This run uses the ASAP7 PDK with modified .lib files. The gates' delay, capacitance and power values were changed, so the results differ from those of the original ASAP7. The other PDK files (.lef, .gds, wire RC) are unchanged.

## config.mk

```make
export PLATFORM = asap7
export DESIGN_NAME = i2c_reg_seq
export DESIGN_NICKNAME = d
export VERILOG_FILES = /design/src/rtl/i2c_reg_seq_pkg.sv /design/src/rtl/i2c_reg_seq_frame_gen.sv /design/src/rtl/i2c_reg_seq.sv
export SDC_FILE = /design/constraint.sdc
export NUM_CORES = 1
export LEC_CHECK = 0
export ABC_AREA = 1
export BC_NLDM_LIB_FILES = /design/modified/asap7sc7p5t_AO_RVT_FF_nldm_211120.lib /design/modified/asap7sc7p5t_INVBUF_RVT_FF_nldm_220122.lib /design/modified/asap7sc7p5t_OA_RVT_FF_nldm_211120.lib /design/modified/asap7sc7p5t_SIMPLE_RVT_FF_nldm_211120.lib /design/modified/asap7sc7p5t_SEQ_RVT_FF_nldm_220123.lib
export BUFFER_PORTS_ARGS = -buffer_cell BUFx2_ASAP7_75t_R
export CAP_MARGIN = 10
export CORE_UTILIZATION = 25
export CORNER = BC
export DETAILED_ROUTE_END_ITERATION = 8
export SYNTH_ARGS = -nofsm -noshare
export SYNTH_HDL_FRONTEND = slang
export SYNTH_SLANG_ARGS = --single-unit
```

## constraint.sdc

```tcl
# times in ps, capacitances in fF
create_clock -name clk -period 290 [get_ports clk]
set_input_delay 14.5 -clock clk [delete_from_list [all_inputs] [get_ports clk]]
set_output_delay 14.5 -clock clk [all_outputs]
set_load 1 [all_outputs]
```

## src/rtl/i2c_reg_seq_pkg.sv

```systemverilog
// Shared definitions for the I2C register-sequence configurator.
//   CMD_*   : command bits presented to the byte-level I2C master on cmd.
//   state_e : one-hot sequencer state encoding.
package i2c_reg_seq_pkg;

    localparam logic [3:0] CMD_START = 4'd1;
    localparam logic [3:0] CMD_WRITE = 4'd2;
    localparam logic [3:0] CMD_READ  = 4'd4;
    localparam logic [3:0] CMD_STOP  = 4'd8;

    typedef enum logic [6:0] {
        ST_WAIT  = 7'b0000001,
        ST_IDLE  = 7'b0000010,
        ST_REQ   = 7'b0000100,
        ST_XFER  = 7'b0001000,
        ST_CHECK = 7'b0010000,
        ST_FIN   = 7'b0100000,
        ST_FAIL  = 7'b1000000
    } state_e;

endpackage

```

## src/rtl/i2c_reg_seq_frame_gen.sv

```systemverilog
// Combinational byte generator for one I2C frame of a table entry.
// Ports:
//   b_i        : byte index within the current frame
//   verify_i   : 0 = write frame, 1 = read-back (verify) frame
//   tbl_data_i : {reg_addr, reg_data} of the current entry
//   cmd_o      : command bits for byte b_i
//   dout_o     : byte to transmit (0 for the READ byte)
//   last_o     : byte b_i is the final byte of the frame
// Write frame : START|WRITE dev, WRITE addr bytes (MSB first), WRITE|STOP data.
// Verify frame: START|WRITE dev, WRITE addr bytes, START|WRITE dev|1, READ|STOP.
module i2c_reg_seq_frame_gen
    import i2c_reg_seq_pkg::*;
#(
    parameter logic [7:0]  DEV_ID   = 8'h72,
    parameter int unsigned AW_BYTES = 1
) (
    input  logic [2:0]              b_i,
    input  logic                    verify_i,
    input  logic [8*AW_BYTES+7:0]   tbl_data_i,
    output logic [3:0]              cmd_o,
    output logic [7:0]              dout_o,
    output logic                    last_o
);

    localparam logic [2:0] B_ADDR_LAST = 3'(AW_BYTES);
    localparam logic [2:0] B_DATA      = 3'(AW_BYTES + 1);
    localparam logic [2:0] B_READ      = 3'(AW_BYTES + 2);

    always_comb begin
        cmd_o  = '0;
        dout_o = '0;
        last_o = 1'b0;
        if (b_i == 3'd0) begin
            cmd_o  = CMD_START | CMD_WRITE;
            dout_o = DEV_ID;
        end else if (b_i <= B_ADDR_LAST) begin
            cmd_o = CMD_WRITE;
            // Byte 1 carries the most significant address byte.
            for (int unsigned i = 0; i < AW_BYTES; i++) begin
                if (b_i == 3'(i + 1)) begin
                    dout_o = tbl_data_i[8 + 8*(AW_BYTES-1-i) +: 8];
                end
            end
        end else if (b_i == B_DATA) begin
            if (verify_i) begin
                cmd_o  = CMD_START | CMD_WRITE;
                dout_o = DEV_ID | 8'h01;
            end else begin
                cmd_o  = CMD_WRITE | CMD_STOP;
                dout_o = tbl_data_i[7:0];
                last_o = 1'b1;
            end
        end else if (verify_i && (b_i == B_READ)) begin
            cmd_o  = CMD_READ | CMD_STOP;
            last_o = 1'b1;
        end
    end

endmodule

```

## src/rtl/i2c_reg_seq.sv

```systemverilog
// I2C register-sequence configurator: after a power-up delay, writes every
// entry of an external register table to one slave through the byte-level
// I2C master, optionally reading each register back, with per-entry retry.
// Ports:
//   clk, rst_n     : clock, asynchronous active-low reset
//   reinit_n       : restart request, honoured only in FIN/FAIL
//   tbl_addr       : index of the current table entry
//   tbl_data       : {reg_addr, reg_data} for tbl_addr (combinational ROM)
//   req/cmd/dout   : one-cycle byte request to the I2C master
//   din/done/ack_err : byte completion from the I2C master
//   config_done    : whole table written (and verified)
//   config_err     : an entry exhausted its retries
module i2c_reg_seq
    import i2c_reg_seq_pkg::*;
#(
    parameter logic [7:0]  DEV_ID    = 8'h72,
    parameter int unsigned AW_BYTES  = 1,
    parameter int unsigned DEPTH     = 31,
    parameter int unsigned DELAY     = 1000,
    parameter int unsigned VERIFY    = 0,
    parameter int unsigned MAX_RETRY = 3
) (
    input  logic                    clk,
    input  logic                    rst_n,
    input  logic                    reinit_n,
    output logic [9:0]              tbl_addr,
    input  logic [8*AW_BYTES+7:0]   tbl_data,
    output logic                    req,
    output logic [3:0]              cmd,
    output logic [7:0]              dout,
    input  logic [7:0]              din,
    input  logic                    done,
    input  logic                    ack_err,
    output logic                    config_done,
    output logic                    config_err
);

    localparam int unsigned DW = (DELAY > 1) ? $clog2(DELAY) : 1;

    state_e         state_q;
    logic [DW-1:0]  dly_q;
    logic [9:0]     idx_q;
    logic [2:0]     retry_q;
    logic [2:0]     b_q;
    logic           vphase_q;   // 1 while sending the read-back frame
    logic           nack_q;     // a NACK was seen during this attempt
    logic           abort_q;    // the in-flight byte is the STOP-only abort
    logic [7:0]     rdata_q;
    logic           req_q;
    logic [3:0]     cmd_q;
    logic [7:0]     dout_q;
    logic           done_q;
    logic           err_q;

    logic [3:0]     fg_cmd;
    logic [7:0]     fg_dout;
    logic           fg_last;
    logic           entry_ok;
    logic           is_read;

    i2c_reg_seq_frame_gen #(
        .DEV_ID   (DEV_ID),
        .AW_BYTES (AW_BYTES)
    ) u_frame_gen (
        .b_i        (b_q),
        .verify_i   (vphase_q),
        .tbl_data_i (tbl_data),
        .cmd_o      (fg_cmd),
        .dout_o     (fg_dout),
        .last_o     (fg_last)
    );

    assign is_read  = (fg_cmd & CMD_READ) != '0;
    assign entry_ok = !nack_q && ((VERIFY == 0) || (rdata_q == tbl_data[7:0]));

    always_ff @(posedge clk or negedge rst_n) begin
        if (!rst_n) begin
            state_q  <= ST_WAIT;
            dly_q    <= '0;
            idx_q    <= '0;
            retry_q  <= '0;
            b_q      <= '0;
            vphase_q <= 1'b0;
            nack_q   <= 1'b0;
            abort_q  <= 1'b0;
            rdata_q  <= '0;
            req_q    <= 1'b0;
            cmd_q    <= '0;
            dout_q   <= '0;
            done_q   <= 1'b0;
            err_q    <= 1'b0;
        end else begin
            // cmd/dout are only non-zero alongside req.
            req_q  <= 1'b0;
            cmd_q  <= '0;
            dout_q <= '0;
            unique case (state_q)
                ST_WAIT: begin
                    if (dly_q == DW'(DELAY - 1)) begin
                        state_q <= ST_IDLE;
                    end else begin
                        dly_q <= dly_q + DW'(1);
                    end
                end
                ST_IDLE: begin
                    idx_q    <= '0;
                    retry_q  <= '0;
                    b_q      <= '0;
                    vphase_q <= 1'b0;
                    nack_q   <= 1'b0;
                    abort_q  <= 1'b0;
                    state_q  <= ST_REQ;
                end
                ST_REQ: begin
                    req_q   <= 1'b1;
                    cmd_q   <= abort_q ? CMD_STOP : fg_cmd;
                    dout_q  <= abort_q ? 8'h00 : fg_dout;
                    state_q <= ST_XFER;
                end
                ST_XFER: begin
                    if (done) begin
                        if (abort_q) begin
                            state_q <= ST_CHECK;
                        end else if (ack_err && !is_read) begin
                            // Release the bus with a lone STOP before retrying.
                            nack_q  <= 1'b1;
                            abort_q <= 1'b1;
                            state_q <= ST_REQ;
                        end else begin
                            if (is_read) begin
                                rdata_q <= din;
                            end
                            if (!fg_last) begin
                                b_q     <= b_q + 3'd1;
                                state_q <= ST_REQ;
                            end else if ((VERIFY != 0) && !vphase_q) begin
                                vphase_q <= 1'b1;
                                b_q      <= '0;
                                state_q  <= ST_REQ;
                            end else begin
                                state_q <= ST_CHECK;
                            end
                        end
                    end
                end
                ST_CHECK: begin
                    b_q      <= '0;
                    vphase_q <= 1'b0;
                    nack_q   <= 1'b0;
                    abort_q  <= 1'b0;
                    if (entry_ok) begin
                        retry_q <= '0;
                        if (idx_q == 10'(DEPTH - 1)) begin
                            done_q  <= 1'b1;
                            state_q <= ST_FIN;
                        end else begin
                            idx_q   <= idx_q + 10'd1;
                            state_q <= ST_REQ;
                        end
                    end else if (retry_q == 3'(MAX_RETRY)) begin
                        err_q   <= 1'b1;
                        state_q <= ST_FAIL;
                    end else begin
                        retry_q <= retry_q + 3'd1;
                        state_q <= ST_REQ;
                    end
                end
                ST_FIN, ST_FAIL: begin
                    if (!reinit_n) begin
                        done_q  <= 1'b0;
                        err_q   <= 1'b0;
                        state_q <= ST_IDLE;
                    end
                end
                default: begin
                    state_q <= ST_WAIT;
                end
            endcase
        end
    end

    assign tbl_addr    = idx_q;
    assign req         = req_q;
    assign cmd         = cmd_q;
    assign dout        = dout_q;
    assign config_done = done_q;
    assign config_err  = err_q;

endmodule
```

## asap7_excerpts/config.mk

```make
# Some lines of asap7/config.mk
# A value set with ?= is a default, which the design's own settings replace.
export DONT_USE_CELLS          = *x1p*_ASAP7* *xp*_ASAP7*
export DONT_USE_CELLS          += SDF* ICG*
export IO_PLACER_H             ?= M4
export IO_PLACER_V             ?= M5
export PLACE_DENSITY ?= 0.60
export MIN_ROUTING_LAYER       ?= M2
export MIN_CLK_ROUTING_LAYER   ?= M4
export MAX_ROUTING_LAYER       ?= M7
```

## asap7_excerpts/tech.lef

```lef
# Some lines of asap7/lef/asap7_tech_1x_201209.lef
LAYER M2
  TYPE ROUTING ;
  DIRECTION HORIZONTAL ;
  WIDTH 0.018 ;
  PITCH 0.045 0.036 ;
END M2
LAYER M3
  TYPE ROUTING ;
  DIRECTION VERTICAL ;
  PITCH 0.036 ;
  WIDTH 0.018 ;
END M3
LAYER M4
  TYPE ROUTING ;
  DIRECTION HORIZONTAL ;
  PITCH 0.048 ;
  WIDTH 0.024 ;
END M4
LAYER M5
  TYPE ROUTING ;
  DIRECTION VERTICAL ;
  PITCH 0.048 ;
  WIDTH 0.024 ;
END M5
LAYER M6
  TYPE ROUTING ;
  DIRECTION HORIZONTAL ;
  PITCH 0.064 ;
  WIDTH 0.032 ;
END M6
LAYER M7
  TYPE ROUTING ;
  DIRECTION VERTICAL ;
  PITCH 0.064 ;
  WIDTH 0.032 ;
  TYPE ROUTING ;
  DIRECTION VERTICAL ;
END M7
# Some lines of asap7/lef/asap7sc7p5t_28_R_1x_220121a.lef
SITE asap7sc7p5t
  CLASS CORE ;
  SIZE 0.054 BY 0.270 ;
END asap7sc7p5t
```

## asap7_excerpts/setRC.tcl

```tcl
# Some lines of asap7/setRC.tcl
# kohm/um and fF/um, for estimates until the routed wires are extracted.
set_layer_rc -layer M2 -resistance 4.62311E-02 -capacitance 1.84542E-01
set_layer_rc -layer M3 -resistance 3.63251E-02 -capacitance 1.53955E-01
set_layer_rc -layer M4 -resistance 2.03083E-02 -capacitance 1.89434E-01
set_layer_rc -layer M5 -resistance 1.93005E-02 -capacitance 1.71593E-01
set_layer_rc -layer M6 -resistance 1.18619E-02 -capacitance 1.76146E-01
set_layer_rc -layer M7 -resistance 1.25311E-02 -capacitance 1.47030E-01
set_wire_rc -signal -resistance 3.23151E-02 -capacitance 1.73323E-01
set_wire_rc -clock -resistance 5.13971E-02 -capacitance 1.44549E-01
```

## asap7_excerpts/modified/cells.lib

```liberty
/* modified .lib: these are not the original PDK's values */
/* Excerpt of the modified library that the flow read. Cells: for some kinds of gate, the type with
   the most total area after synthesis. It also covers part of the worst setup path after layout.
   Delay tables are given for some arcs of that path, cut to the rows and columns near its slews and
   loads. The other tables are samples, cut to their first index points. All files have the units
   and conditions of the first. Everything else is left out. */
/* /design/modified/asap7sc7p5t_AO_RVT_FF_nldm_211120.lib (modified) */
library (asap7sc7p5t_AO_RVT_FF_nldm_211120) {
  delay_model : table_lookup;
  capacitive_load_unit (1,ff);
  leakage_power_unit : "1pW";
  time_unit : "1ps";
  voltage_unit : "1V";
  nom_voltage : 0.77;
  lu_table_template (delay_template_7x7_x1) {
    variable_1 : input_net_transition;
    variable_2 : total_output_net_capacitance;
  }
  cell (AOI21x1_ASAP7_75t_R) {
    area : 0.11664;
    leakage_power () {
      value : 56.5548;
    }
    pin (Y) {
      direction : output;
      function : "(!A1 * !B) + (!A2 * !B)";
      timing () {
        related_pin : "A1";
        timing_sense : negative_unate;
        timing_type : combinational;
        cell_rise (delay_template_7x7_x1) {
          index_1 ("5, 10, 20");
          index_2 ("0.36, 0.72");
          values ( \
            "6.32623, 7.42463", \
            "7.32285, 8.54394", \
            "8.68639, 10.0924" \
          );
        }
      }
    }
    pin (A1) {
      direction : input;
      capacitance : 1.10341;
      rise_capacitance : 1.08872;
      fall_capacitance : 1.10341;
    }
    pin (A2) {
      direction : input;
      capacitance : 0.969895;
      rise_capacitance : 0.969068;
      fall_capacitance : 0.969895;
    }
    pin (B) {
      direction : input;
      capacitance : 1.10504;
      rise_capacitance : 1.10504;
      fall_capacitance : 1.10283;
    }
  }
}
/* /design/modified/asap7sc7p5t_INVBUF_RVT_FF_nldm_220122.lib (modified) */
library (asap7sc7p5t_INVBUF_RVT_FF_nldm_211120) {
  lu_table_template (delay_template_7x7_x1) {
    variable_1 : input_net_transition;
    variable_2 : total_output_net_capacitance;
  }
  cell (BUFx2_ASAP7_75t_R) {
    area : 0.0729;
    leakage_power () {
      value : 101.765;
    }
    pin (Y) {
      direction : output;
      function : "A";
      timing () {
        related_pin : "A";
        timing_sense : positive_unate;
        timing_type : combinational;
        cell_rise (delay_template_7x7_x1) {
          index_1 ("5, 10");
          index_2 ("1.44, 2.88");
          values ( \
            "9.62475, 11.3593", \
            "10.7812, 12.5114" \
          );
        }
      }
    }
    pin (A) {
      direction : input;
      capacitance : 0.611665;
      rise_capacitance : 0.611665;
      fall_capacitance : 0.611308;
    }
  }
  cell (INVx1_ASAP7_75t_R) {
    area : 0.04374;
    leakage_power () {
      value : 24.4622;
    }
    pin (Y) {
      direction : output;
      function : "!A";
    }
    pin (A) {
      direction : input;
      capacitance : 0.635856;
      rise_capacitance : 0.635821;
      fall_capacitance : 0.635856;
    }
  }
  cell (INVx3_ASAP7_75t_R) {
    area : 0.0729;
    pin (Y) {
      direction : output;
      function : "!A";
      timing () {
        related_pin : "A";
        timing_sense : negative_unate;
        timing_type : combinational;
        cell_fall (delay_template_7x7_x1) {
          index_1 ("40, 80");
          index_2 ("2.88, 5.76");
          values ( \
            "6.95232, 9.95808", \
            "8.69399, 12.7187" \
          );
        }
      }
    }
    pin (A) {
      direction : input;
      capacitance : 1.82229;
      rise_capacitance : 1.82156;
      fall_capacitance : 1.82229;
    }
  }
}
/* /design/modified/asap7sc7p5t_OA_RVT_FF_nldm_211120.lib (modified) */
library (asap7sc7p5t_OA_RVT_FF_nldm_211120) {
  lu_table_template (delay_template_7x7_x1) {
    variable_1 : input_net_transition;
    variable_2 : total_output_net_capacitance;
  }
  cell (OA21x2_ASAP7_75t_R) {
    area : 0.10206;
    leakage_power () {
      value : 147.991;
    }
    pin (Y) {
      direction : output;
      function : "(A1 * B) + (A2 * B)";
      timing () {
        related_pin : "A1";
        timing_sense : positive_unate;
        timing_type : combinational;
        cell_rise (delay_template_7x7_x1) {
          index_1 ("5, 10, 20");
          index_2 ("1.44, 2.88");
          values ( \
            "15.9379, 18.5166", \
            "17.4271, 20.0065", \
            "20.2824, 22.8352" \
          );
        }
      }
    }
    pin (A1) {
      direction : input;
      capacitance : 0.698743;
      rise_capacitance : 0.689436;
      fall_capacitance : 0.698743;
    }
    pin (A2) {
      direction : input;
      capacitance : 0.732794;
      rise_capacitance : 0.732794;
      fall_capacitance : 0.732716;
    }
    pin (B) {
      direction : input;
      capacitance : 0.719043;
      rise_capacitance : 0.719043;
      fall_capacitance : 0.711055;
    }
  }
}
/* /design/modified/asap7sc7p5t_SIMPLE_RVT_FF_nldm_211120.lib (modified) */
library (asap7sc7p5t_SIMPLE_RVT_FF_nldm_250407) {
  lu_table_template (delay_template_7x7) {
    variable_1 : input_net_transition;
    variable_2 : total_output_net_capacitance;
  }
  power_lut_template (power_template_7x7) {
    variable_1 : input_transition_time;
    variable_2 : total_output_net_capacitance;
  }
  cell (AND3x1_ASAP7_75t_R) {
    area : 0.08748;
    cell_leakage_power : 38.0446;
    leakage_power () {
      value : 38.0446;
    }
    pin (Y) {
      direction : output;
      function : "(A * B * C)";
      timing () {
        related_pin : "A";
        timing_sense : positive_unate;
        timing_type : combinational;
        cell_rise (delay_template_7x7) {
          index_1 ("5, 10, 20");
          index_2 ("0.72, 1.44, 2.88");
          values ( \
            "12.5068, 14.5395, 18.0104", \
            "13.5039, 15.5253, 18.9908", \
            "15.4803, 17.5123, 20.9888" \
          );
        }
      }
    }
    pin (A) {
      direction : input;
      capacitance : 0.699055;
      rise_capacitance : 0.698092;
      fall_capacitance : 0.699055;
    }
    pin (B) {
      direction : input;
      capacitance : 0.655318;
      rise_capacitance : 0.655318;
      fall_capacitance : 0.643365;
    }
    pin (C) {
      direction : input;
      capacitance : 0.690596;
      rise_capacitance : 0.690596;
      fall_capacitance : 0.677821;
    }
  }
  cell (NAND2x1_ASAP7_75t_R) {
    area : 0.08748;
    cell_leakage_power : 51.116;
    leakage_power () {
      value : 51.116;
    }
    pin (Y) {
      direction : output;
      function : "(!A) + (!B)";
      timing () {
        related_pin : "B";
        timing_sense : negative_unate;
        timing_type : combinational;
        cell_fall (delay_template_7x7) {
          index_1 ("10, 20, 40");
          index_2 ("0.72, 1.44");
          values ( \
            "4.47451, 5.79373", \
            "5.41906, 7.17024", \
            "6.48997, 8.84009" \
          );
        }
      }
      internal_power () {
        related_pin : "B";
        rise_power (power_template_7x7) {
          index_1 ("5, 10, 20");
          index_2 ("0.72, 1.44");
          values ( \
            "0.258992, 0.283162", \
            "0.236216, 0.257186", \
            "0.228164, 0.240709" \
          );
        }
      }
    }
    pin (A) {
      direction : input;
      capacitance : 1.19767;
      rise_capacitance : 1.19767;
      fall_capacitance : 1.16029;
    }
    pin (B) {
      direction : input;
      capacitance : 1.19941;
      rise_capacitance : 1.19762;
      fall_capacitance : 1.19941;
    }
  }
  cell (NAND2x2_ASAP7_75t_R) {
    area : 0.1458;
    pin (Y) {
      direction : output;
      function : "(!A) + (!B)";
      timing () {
        related_pin : "A";
        timing_sense : negative_unate;
        timing_type : combinational;
        cell_rise (delay_template_7x7) {
          index_1 ("10, 20, 40");
          index_2 ("2.88, 5.76");
          values ( \
            "8.19252, 11.0303", \
            "10.5515, 13.5122", \
            "14.0416, 17.9023" \
          );
        }
      }
      timing () {
        related_pin : "B";
        timing_sense : negative_unate;
        timing_type : combinational;
        cell_rise (delay_template_7x7) {
          index_1 ("10, 20");
          index_2 ("5.76, 11.52, 23.04, 46.08");
          values ( \
            "10.1171, 15.7232, 26.771, 48.7246", \
            "12.541, 18.1656, 29.2426, 51.2292" \
          );
        }
      }
    }
    pin (A) {
      direction : input;
      capacitance : 2.32999;
      rise_capacitance : 2.32999;
      fall_capacitance : 2.26017;
    }
    pin (B) {
      direction : input;
      capacitance : 2.46615;
      rise_capacitance : 2.46192;
      fall_capacitance : 2.46615;
    }
  }
  cell (NOR2x1_ASAP7_75t_R) {
    area : 0.08748;
    cell_leakage_power : 36.6983;
    leakage_power () {
      value : 36.6983;
    }
    pin (Y) {
      direction : output;
      function : "(!A * !B)";
      internal_power () {
        related_pin : "B";
        rise_power (power_template_7x7) {
          index_1 ("5, 10");
          index_2 ("0.72, 1.44");
          values ( \
            "0.437083, 0.447184", \
            "0.425852, 0.434229" \
          );
        }
      }
    }
    pin (A) {
      direction : input;
      capacitance : 1.04586;
      rise_capacitance : 1.01064;
      fall_capacitance : 1.04586;
    }
    pin (B) {
      direction : input;
      capacitance : 1.06002;
      rise_capacitance : 1.06002;
      fall_capacitance : 1.05814;
    }
  }
  cell (NOR2x2_ASAP7_75t_R) {
    area : 0.1458;
    pin (Y) {
      direction : output;
      function : "(!A * !B)";
      timing () {
        related_pin : "B";
        timing_sense : negative_unate;
        timing_type : combinational;
        cell_rise (delay_template_7x7) {
          index_1 ("5, 10, 20");
          index_2 ("11.52, 23.04, 46.08");
          values ( \
            "12.3867, 21.8829, 40.8444", \
            "13.3796, 22.8947, 41.8685", \
            "15.4112, 24.9439, 43.9327" \
          );
        }
      }
    }
    pin (A) {
      direction : input;
      capacitance : 2.02398;
      rise_capacitance : 1.95723;
      fall_capacitance : 2.02398;
    }
    pin (B) {
      direction : input;
      capacitance : 2.13752;
      rise_capacitance : 2.13752;
      fall_capacitance : 2.13347;
    }
  }
  cell (TIEHIx1_ASAP7_75t_R) {
    area : 0.04374;
    cell_leakage_power : 0.605392;
    leakage_power () {
      value : 0.605392;
    }
    pin (H) {
      direction : output;
      function : "1";
    }
  }
  cell (XOR2x2_ASAP7_75t_R) {
    area : 0.16038;
    cell_leakage_power : 102.518;
    leakage_power () {
      value : 102.518;
    }
    pin (Y) {
      direction : output;
      function : "(A * !B) + (!A * B)";
      timing () {
        related_pin : "A";
        timing_sense : non_unate;
        timing_type : combinational;
        cell_rise (delay_template_7x7) {
          index_1 ("5, 10");
          index_2 ("1.44, 2.88");
          values ( \
            "20.6544, 22.966", \
            "21.9664, 24.2817" \
          );
        }
      }
    }
    pin (A) {
      direction : input;
      capacitance : 0.736911;
      rise_capacitance : 0.679852;
      fall_capacitance : 0.736911;
    }
    pin (B) {
      direction : input;
      capacitance : 0.800488;
      rise_capacitance : 0.800488;
      fall_capacitance : 0.795648;
    }
  }
}
/* /design/modified/asap7sc7p5t_SEQ_RVT_FF_nldm_220123.lib (modified) */
library (asap7sc7p5t_SEQ_RVT_FF_nldm_220123) {
  lu_table_template (delay_template_7x7) {
    variable_1 : input_net_transition;
    variable_2 : total_output_net_capacitance;
  }
  power_lut_template (passive_power_template_7x1) {
    variable_1 : input_transition_time;
  }
  cell (DFFASRHQNx1_ASAP7_75t_R) {
    area : 0.37908;
    leakage_power () {
      value : 169.697;
    }
    pin (QN) {
      direction : output;
      function : "IQN";
      timing () {
        related_pin : "CLK";
        timing_sense : non_unate;
        timing_type : rising_edge;
        cell_fall (delay_template_7x7) {
          index_1 ("10, 20, 40");
          index_2 ("2.88, 5.76, 11.52");
          values ( \
            "41.5333, 49.8154, 63.1757", \
            "43.9452, 52.2278, 65.5858", \
            "47.5036, 55.7928, 69.159" \
          );
        }
      }
    }
    pin (CLK) {
      direction : input;
      capacitance : 0.427679;
      rise_capacitance : 0.427679;
      fall_capacitance : 0.427514;
      internal_power () {
        when : "(!D * !RESETN * !SETN * !QN)";
        rise_power (passive_power_template_7x1) {
          index_1 ("5, 10");
          values ( \
            "0.24753, 0.243948" \
          );
        }
      }
    }
    pin (D) {
      direction : input;
      capacitance : 0.529915;
      rise_capacitance : 0.529915;
      fall_capacitance : 0.527434;
    }
    pin (RESETN) {
      direction : input;
      capacitance : 0.682473;
      rise_capacitance : 0.682473;
      fall_capacitance : 0.680258;
    }
    pin (SETN) {
      direction : input;
      capacitance : 0.989791;
      rise_capacitance : 0.987793;
      fall_capacitance : 0.989791;
    }
    ff (IQN,IQNN) {
      clear : "!SETN";
      clocked_on : "CLK";
      next_state : "!D";
      preset : "!RESETN";
    }
  }
}
```

Results with the modified .lib:
Word-level counts from Yosys, hierarchy flattened

Cells that the tools add are included.

Word-level logic and storage cells: 111
Bits in registers: 50
Bits of input ports: 29
Output and inout port bits: 25

Reduce and logical (&&, ||, !) cells: 17
Muxes and demuxes: 51
Eq/ne operators: 25
Add/sub/neg operators: 4
Order comparisons: 1
Bitwise gates (word level): 1

Operator list:

| cell                                           | number |
|---|---|
| two-way mux 8 bit                              | 6 |
| case mux 7 bit (6 select lines)                | 1 |
| two-way mux 7 bit                              | 5 |
| inequality test 2 bit, second input constant   | 12 |
| adder 10 x 1 -> 10 bit, second input constant  | 2 |
| two-way mux 10 bit                             | 2 |
| two-way mux 4 bit                              | 5 |
| case mux 10 bit (2 select lines)               | 1 |
| two-way mux 3 bit                              | 6 |
| two-way mux 1 bit                              | 15 |
| two-way mux 5 bit                              | 3 |
| case mux 3 bit (2 select lines)                | 2 |
| AND reduction 4 bit                            | 3 |
| == test 10 bit, second input constant          | 1 |
| == test 10 x 5 -> 1 bit, second input constant | 1 |
| case mux 1 bit (2 select lines)                | 4 |
| == test 7 x 1 -> 1 bit, second input constant  | 1 |
| == test 7 x 2 -> 1 bit, second input constant  | 1 |
| == test 7 x 3 -> 1 bit, second input constant  | 1 |
| == test 7 x 4 -> 1 bit, second input constant  | 1 |
| == test 7 x 5 -> 1 bit, second input constant  | 1 |
| == test 7 x 6 -> 1 bit, second input constant  | 1 |
| == test 7 bit, second input constant           | 1 |
| adder 3 x 1 -> 3 bit, second input constant    | 2 |
| 14 further kinds                               | 21 |

Longest topological paths before layout

Depth after elaboration: 10
Depth in mapped cells: 10

By module

From an unflattened synthesis, not the netlist that was laid out.

Cells, all modules: 423
Area total of the unflattened synthesis: 53.552 µm²

Modules (own cells, without submodules):

| module                | times used | cells an instance | area each (µm²) |
|---|---|---|---|
| i2c_reg_seq           | 1          | 363               | 47.750 |
| i2c_reg_seq_frame_gen | 1          | 60                | 5.803 |

Worst setup path before layout

OpenSTA, ideal clock, no wires.

Path kind: register -> register
Start point: register state_q[1]
End point: register idx_q[2] (netlist: tbl_addr[2])
Period minus slack after synthesis: 142.1 ps
Arrival time: 129.5 ps
Setup slack: 147.9 ps
Cell stages (with the launch flop): 10
Required time: 277.4 ps
Setup time: 12.6 ps
Cell sequence: DFFASRHQNx1 -> NAND2x2 -> NOR2x2 -> NAND2x2 -> INVx3 -> NOR2x2 -> NOR2x2 -> NAND2x2 -> NAND2x1 -> NAND2x1

Word-level cells in the longest chain between the ends: 3
Elaborated cells on any way between the ends: 7
Those cells by class: eq/ne: 4; mux: 1; reduce/logical: 2

Ends and longest elaborated chain:

| item                                                                  | RTL line           | source |
|---|---|---|
| from (decl)                                                           | i2c_reg_seq.sv:40  | `state_e state_q;` |
| from (signal assigned)                                                | i2c_reg_seq.sv:78  | `state_q <= ST_WAIT;` |
| from (signal assigned)                                                | i2c_reg_seq.sv:100 | `state_q <= ST_IDLE;` |
| from (signal assigned)                                                | i2c_reg_seq.sv:112 | `state_q <= ST_REQ;` |
| == test 7 x 5 -> 1 bit or == test 7 x 2 -> 1 bit (tied branches)      | i2c_reg_seq.sv:97  | `unique case (state_q)` |
| inequality test 2 bit (no line) or nonzero test 2 bit (tied branches) | n/a                |  |
| AND reduction 3 bit (no line)                                         | n/a                |  |
| to (signal assigned)                                                  | i2c_reg_seq.sv:157 | `idx_q <= idx_q + 10'd1;` |
| to (decl)                                                             | i2c_reg_seq.sv:42  | `logic [9:0] idx_q;` |

Parallel ways exist; a longest one is shown, timed or not.
A chain may end at the register's enable or synchronous reset.

Worst setup path after layout

Ends and elaborated chain as after synthesis.

Cells and area after synthesis, for the excerpt's cell types

Cells by type:

| cell type        | number | total area (µm²) |
|---|---|---|
| DFFASRHQNx1      | 49     | 18.575 |
| NOR2x1           | 84     | 7.348 |
| NAND2x1          | 61     | 5.336 |
| INVx1            | 64     | 2.799 |
| XOR2x2           | 13     | 2.085 |
| AOI21x1          | 11     | 1.283 |
| NAND2x2          | 7      | 1.021 |
| OA21x2           | 6      | 0.612 |
| NOR2x2           | 4      | 0.583 |
| AND3x1           | 5      | 0.437 |
| BUFx2            | 5      | 0.364 |
| INVx3            | 1      | 0.073 |
| TIEHIx1          | 1      | 0.044 |
| other types (12) | 52     | 6.984 |
| all cells        | 363    | 47.545 |

Slew, load and delay along the final worst setup path

With extracted wires. A load is pins plus wire; the timer also models wire resistance, so a delay can differ from the table's value at that load.

Path kind: register -> register
Launch clock arrival: 32.2 ps

Arc by arc:

| cell type   | timing arc | edge in and out | wire delay to the input (ps) | slew at the input (ps) | fanout | load (fF) | arc delay (ps) |
|---|---|---|---|---|---|---|---|
| DFFASRHQNx1 | CLK->QN    | rise->fall      | 0.0                          | 15.6                   | 3      | 4.71      | 47.9 |
| NAND2x2     | A->Y       | fall->rise      | 0.5                          | 32.7                   | 3      | 4.33      | 14.4 |
| NOR2x2      | A->Y       | rise->fall      | 0.4                          | 17.0                   | 3      | 5.65      | 9.8 |
| NAND2x2     | B->Y       | fall->rise      | 0.9                          | 13.5                   | 14     | 18.63     | 22.0 |
| INVx3       | A->Y       | rise->fall      | 2.6                          | 47.4                   | 3      | 3.87      | 8.2 |
| NOR2x2      | B->Y       | fall->rise      | 0.4                          | 11.4                   | 8      | 12.74     | 13.8 |
| NOR2x2      | B->Y       | rise->fall      | 1.2                          | 27.9                   | 1      | 2.52      | 7.6 |
| NAND2x2     | B->Y       | fall->rise      | 0.2                          | 11.0                   | 8      | 11.34     | 14.1 |
| NAND2x1     | B->Y       | rise->fall      | 3.5                          | 32.2                   | 1      | 1.27      | 7.6 |
| NAND2x1     | A->Y       | fall->rise      | 0.1                          | 10.0                   | 1      | 0.63      | 6.6 |

Arrival time: 194.1 ps
Required time: 311.3 ps
Setup slack: 117.2 ps

Results with the modified .lib:
==> impl_metrics.toml <==
[critical_path]
reg2reg_depth = 9
r2r_end = "tbl_addr[2]$_DFFE_PN0P_"
required_ps = 311
critPathSlowestCell = "DFFASRHQNx1"
crit_fanout = 14
critPathMaxStageDelay_ps = 48
worstPathArrival_ps = 194
critPathCaptureType = "register"
crit_type = "register to register"
r2r-start = "state_q[1]$_DFFE_PN0P_"
critPathLaunchType = "register"
critical_path.cell_chain = "NAND2x2, NOR2x2, NAND2x2, INVx3, NOR2x2, NOR2x2, NAND2x2, NAND2x1, NAND2x1"
r2r_slack_ps = 117
startpoint = "state_q[1]$_DFFE_PN0P_"

[layout]
final_common_cell = "NOR2x1"
final_cell_mix = "NOR2x1, BUFx2, INVx1"
regArea_um2 = 18.57
multi_input_area_um2 = 25.21
fillCellCount = 906
area_growth_pct = 21.65
fin_util_pct = 31.24
drive_above_1_share_pct = 24.53
fin_nets = 509
n_antenna_cell = 0

[run]
drv_cap = 0

[clocking]
postCtsSetupRepairBufs = 0
ctsResizeCount = 0
h-tree-depth = 2
cts_buffers = 5
cts_buffer_depth = 2
cts_sinks = 49
clk_latency_ps = 33
ctsHoldBuffers = 26
tritoncts = "done"
clkTransAtPathRegs_ps = 16
root_buffer = "BUFx4"

[route]
drt_iter0_drc = 48
ant_nets = 0
drc = 0
vias_per_cell = 5.322
routed_wl_um = 799
vias = 3092
dr.pass1.iters = 3
wl_per_cell_um = 1.375

[sta]
timing.final.crit_share_pct = 59.59
clock_skew_ps = 2.668
slew_violations = 0
fmax_ghz = 5.787
tightest_slew_ps = 125.4
rsz0062_at_grt = "no"
max_slew_margin_pct = 60.82
fin_hold_ws_ps = -3.056
hold_viol = 3
setup_ws_ps = 117.2
setup-tns-final_ps = 0
period_minus_slack_ps = 172.8
finalSetupViolations = 0

[grt]
grt_pass1_vias = 3041
grt_max_degree = 50
grt.overflow.total = 0
grt_pass1_wl_um = 1333
grt_use_total_pct = 4.058

[synth]
syn_inst = 363
ys_top_cells_by_area = "DFFASRHQNx1, NOR2x1, NAND2x1"
yosysUniqueCellTypes = 25
yosysTopAreaCellShare_pct = 39.07
seq_area_frac_synth_pct = 39.07
avgSynthCellArea_um2 = 0.1310
synth_area_um2 = 47.55
ys_ff_latch = 49
yosysWarningCount = 1
synth_top_area_cell = "DFFASRHQNx1"

[placement]
dpl.hpwl_um = 603.7
port_buffers = 44
dpl_worst_slack_ps = 120.3
gp_congestion = 0.5427

[die]
start_util_pct = 25.68
fp.dieArea_um2 = 249.3
fp.dieH_um = 15.79
core_area_um2 = 185.2
die_w_um = 15.79
pin_count = 54
rows = 50

[pwr]
p_per_area_nw_per_um2 = 10010
vdd_drop_max_uv = 3121
p_leak_nw = 23.15

[run_status]
violations = "hold timing"
outcome = "finished, violations left"

[min_path]
hp-class = "primary input to async pin"
worst max path at each step:
stage,endpoint,slack [ps],depth (start not counted)
3_5_place_dp,tbl_addr[2]$_DFFE_PN0P_,120,9
2_1_floorplan,tbl_addr[2]$_DFFE_PN0P_,148,9
6_report,tbl_addr[2]$_DFFE_PN0P_,117,9
4_1_cts,tbl_addr[2]$_DFFE_PN0P_,118,9
5_1_grt,tbl_addr[3]$_DFFE_PN0P_,108,9
3_3_place_gp,tbl_addr[2]$_DFFE_PN0P_,122,9
metal layers:
metal	track usage [%]	up-vias	wire length (µm)
M1	-	1260	-
M2	9.116	1707	334
M3	8.151	102	385
M4	1.574	23	57
M5	0.9253	0	20
M6	0	0	0
M7	0	-	0
stage by stage:
stage	power [mW]	instances	area [µm²]
6_report	0.5792	581	57.84
5_1_grt	0.6064	581	57.84
4_1_cts	0.5863	581	57.84
3_5_place_dp	0.4437	547	55.14
3_3_place_gp	0.4407	547	55.14
2_1_floorplan	0.4112	411	49.64
final cells by class:
cell class	count	area share [%]
Tap cell	100	5.042
Multi-Input combinational cell	236	43.58
Inverter	68	5.268
Timing Repair Buffer	70	8.823
Clock inverter	3	0.5042
Tie cell	50	3.781
Clock buffer	5	0.8823
Sequential cell	49	32.11
sequential cells by signal, indices dropped and copies added, names as in the netlist:
register	flops
retry_q	3
state_q	7
cmd	3
req	1
dout	8
b_q	3
tbl_addr	10
dly_q	10
config_err	1
nack_q	1
config_done	1
abort_q	1
logic make-up (layout without fill, tap and decap cells):
logic type	count (synthesis)	count (layout)	share of synthesized area [%]
other	2	50	0.1840
AOI/OAI and AO/OA	29	29	6.992
xor gates and xnor gates	14	14	4.722
buffers and inverters	76	146	7.728
DFF	49	49	39.07
and+or+nand+nor	193	193	41.31
worst max-delay path: cells and delay by family, from the launching register on:
family	cells	cell delay [ps]
flip-flops	1	48
AND/OR/NAND/NOR	8	96
buffers and inverters	1	8
Yosys cell counts, drive strengths merged:
cell type	count
NOR2	88
INV	68
NAND2	68
DFFASRHQN	49
NOR3	20
XOR2	13
AOI21	11
BUF	8
NAND3	7
OA21	6
AND3	5
OAI21	5
AND2	4
AOI22	4
AO21	3
AND4	1
TIEHI	1
TIELO	1
XNOR2	1
where the power goes:
group          internal, mW  switching, mW  leakage, nW
Clock                0.0464         0.0885        0.616
Sequential            0.153         0.0332         4.49
Combinational        0.0980          0.160         18.0
Power figures use the tool's default switching activity.
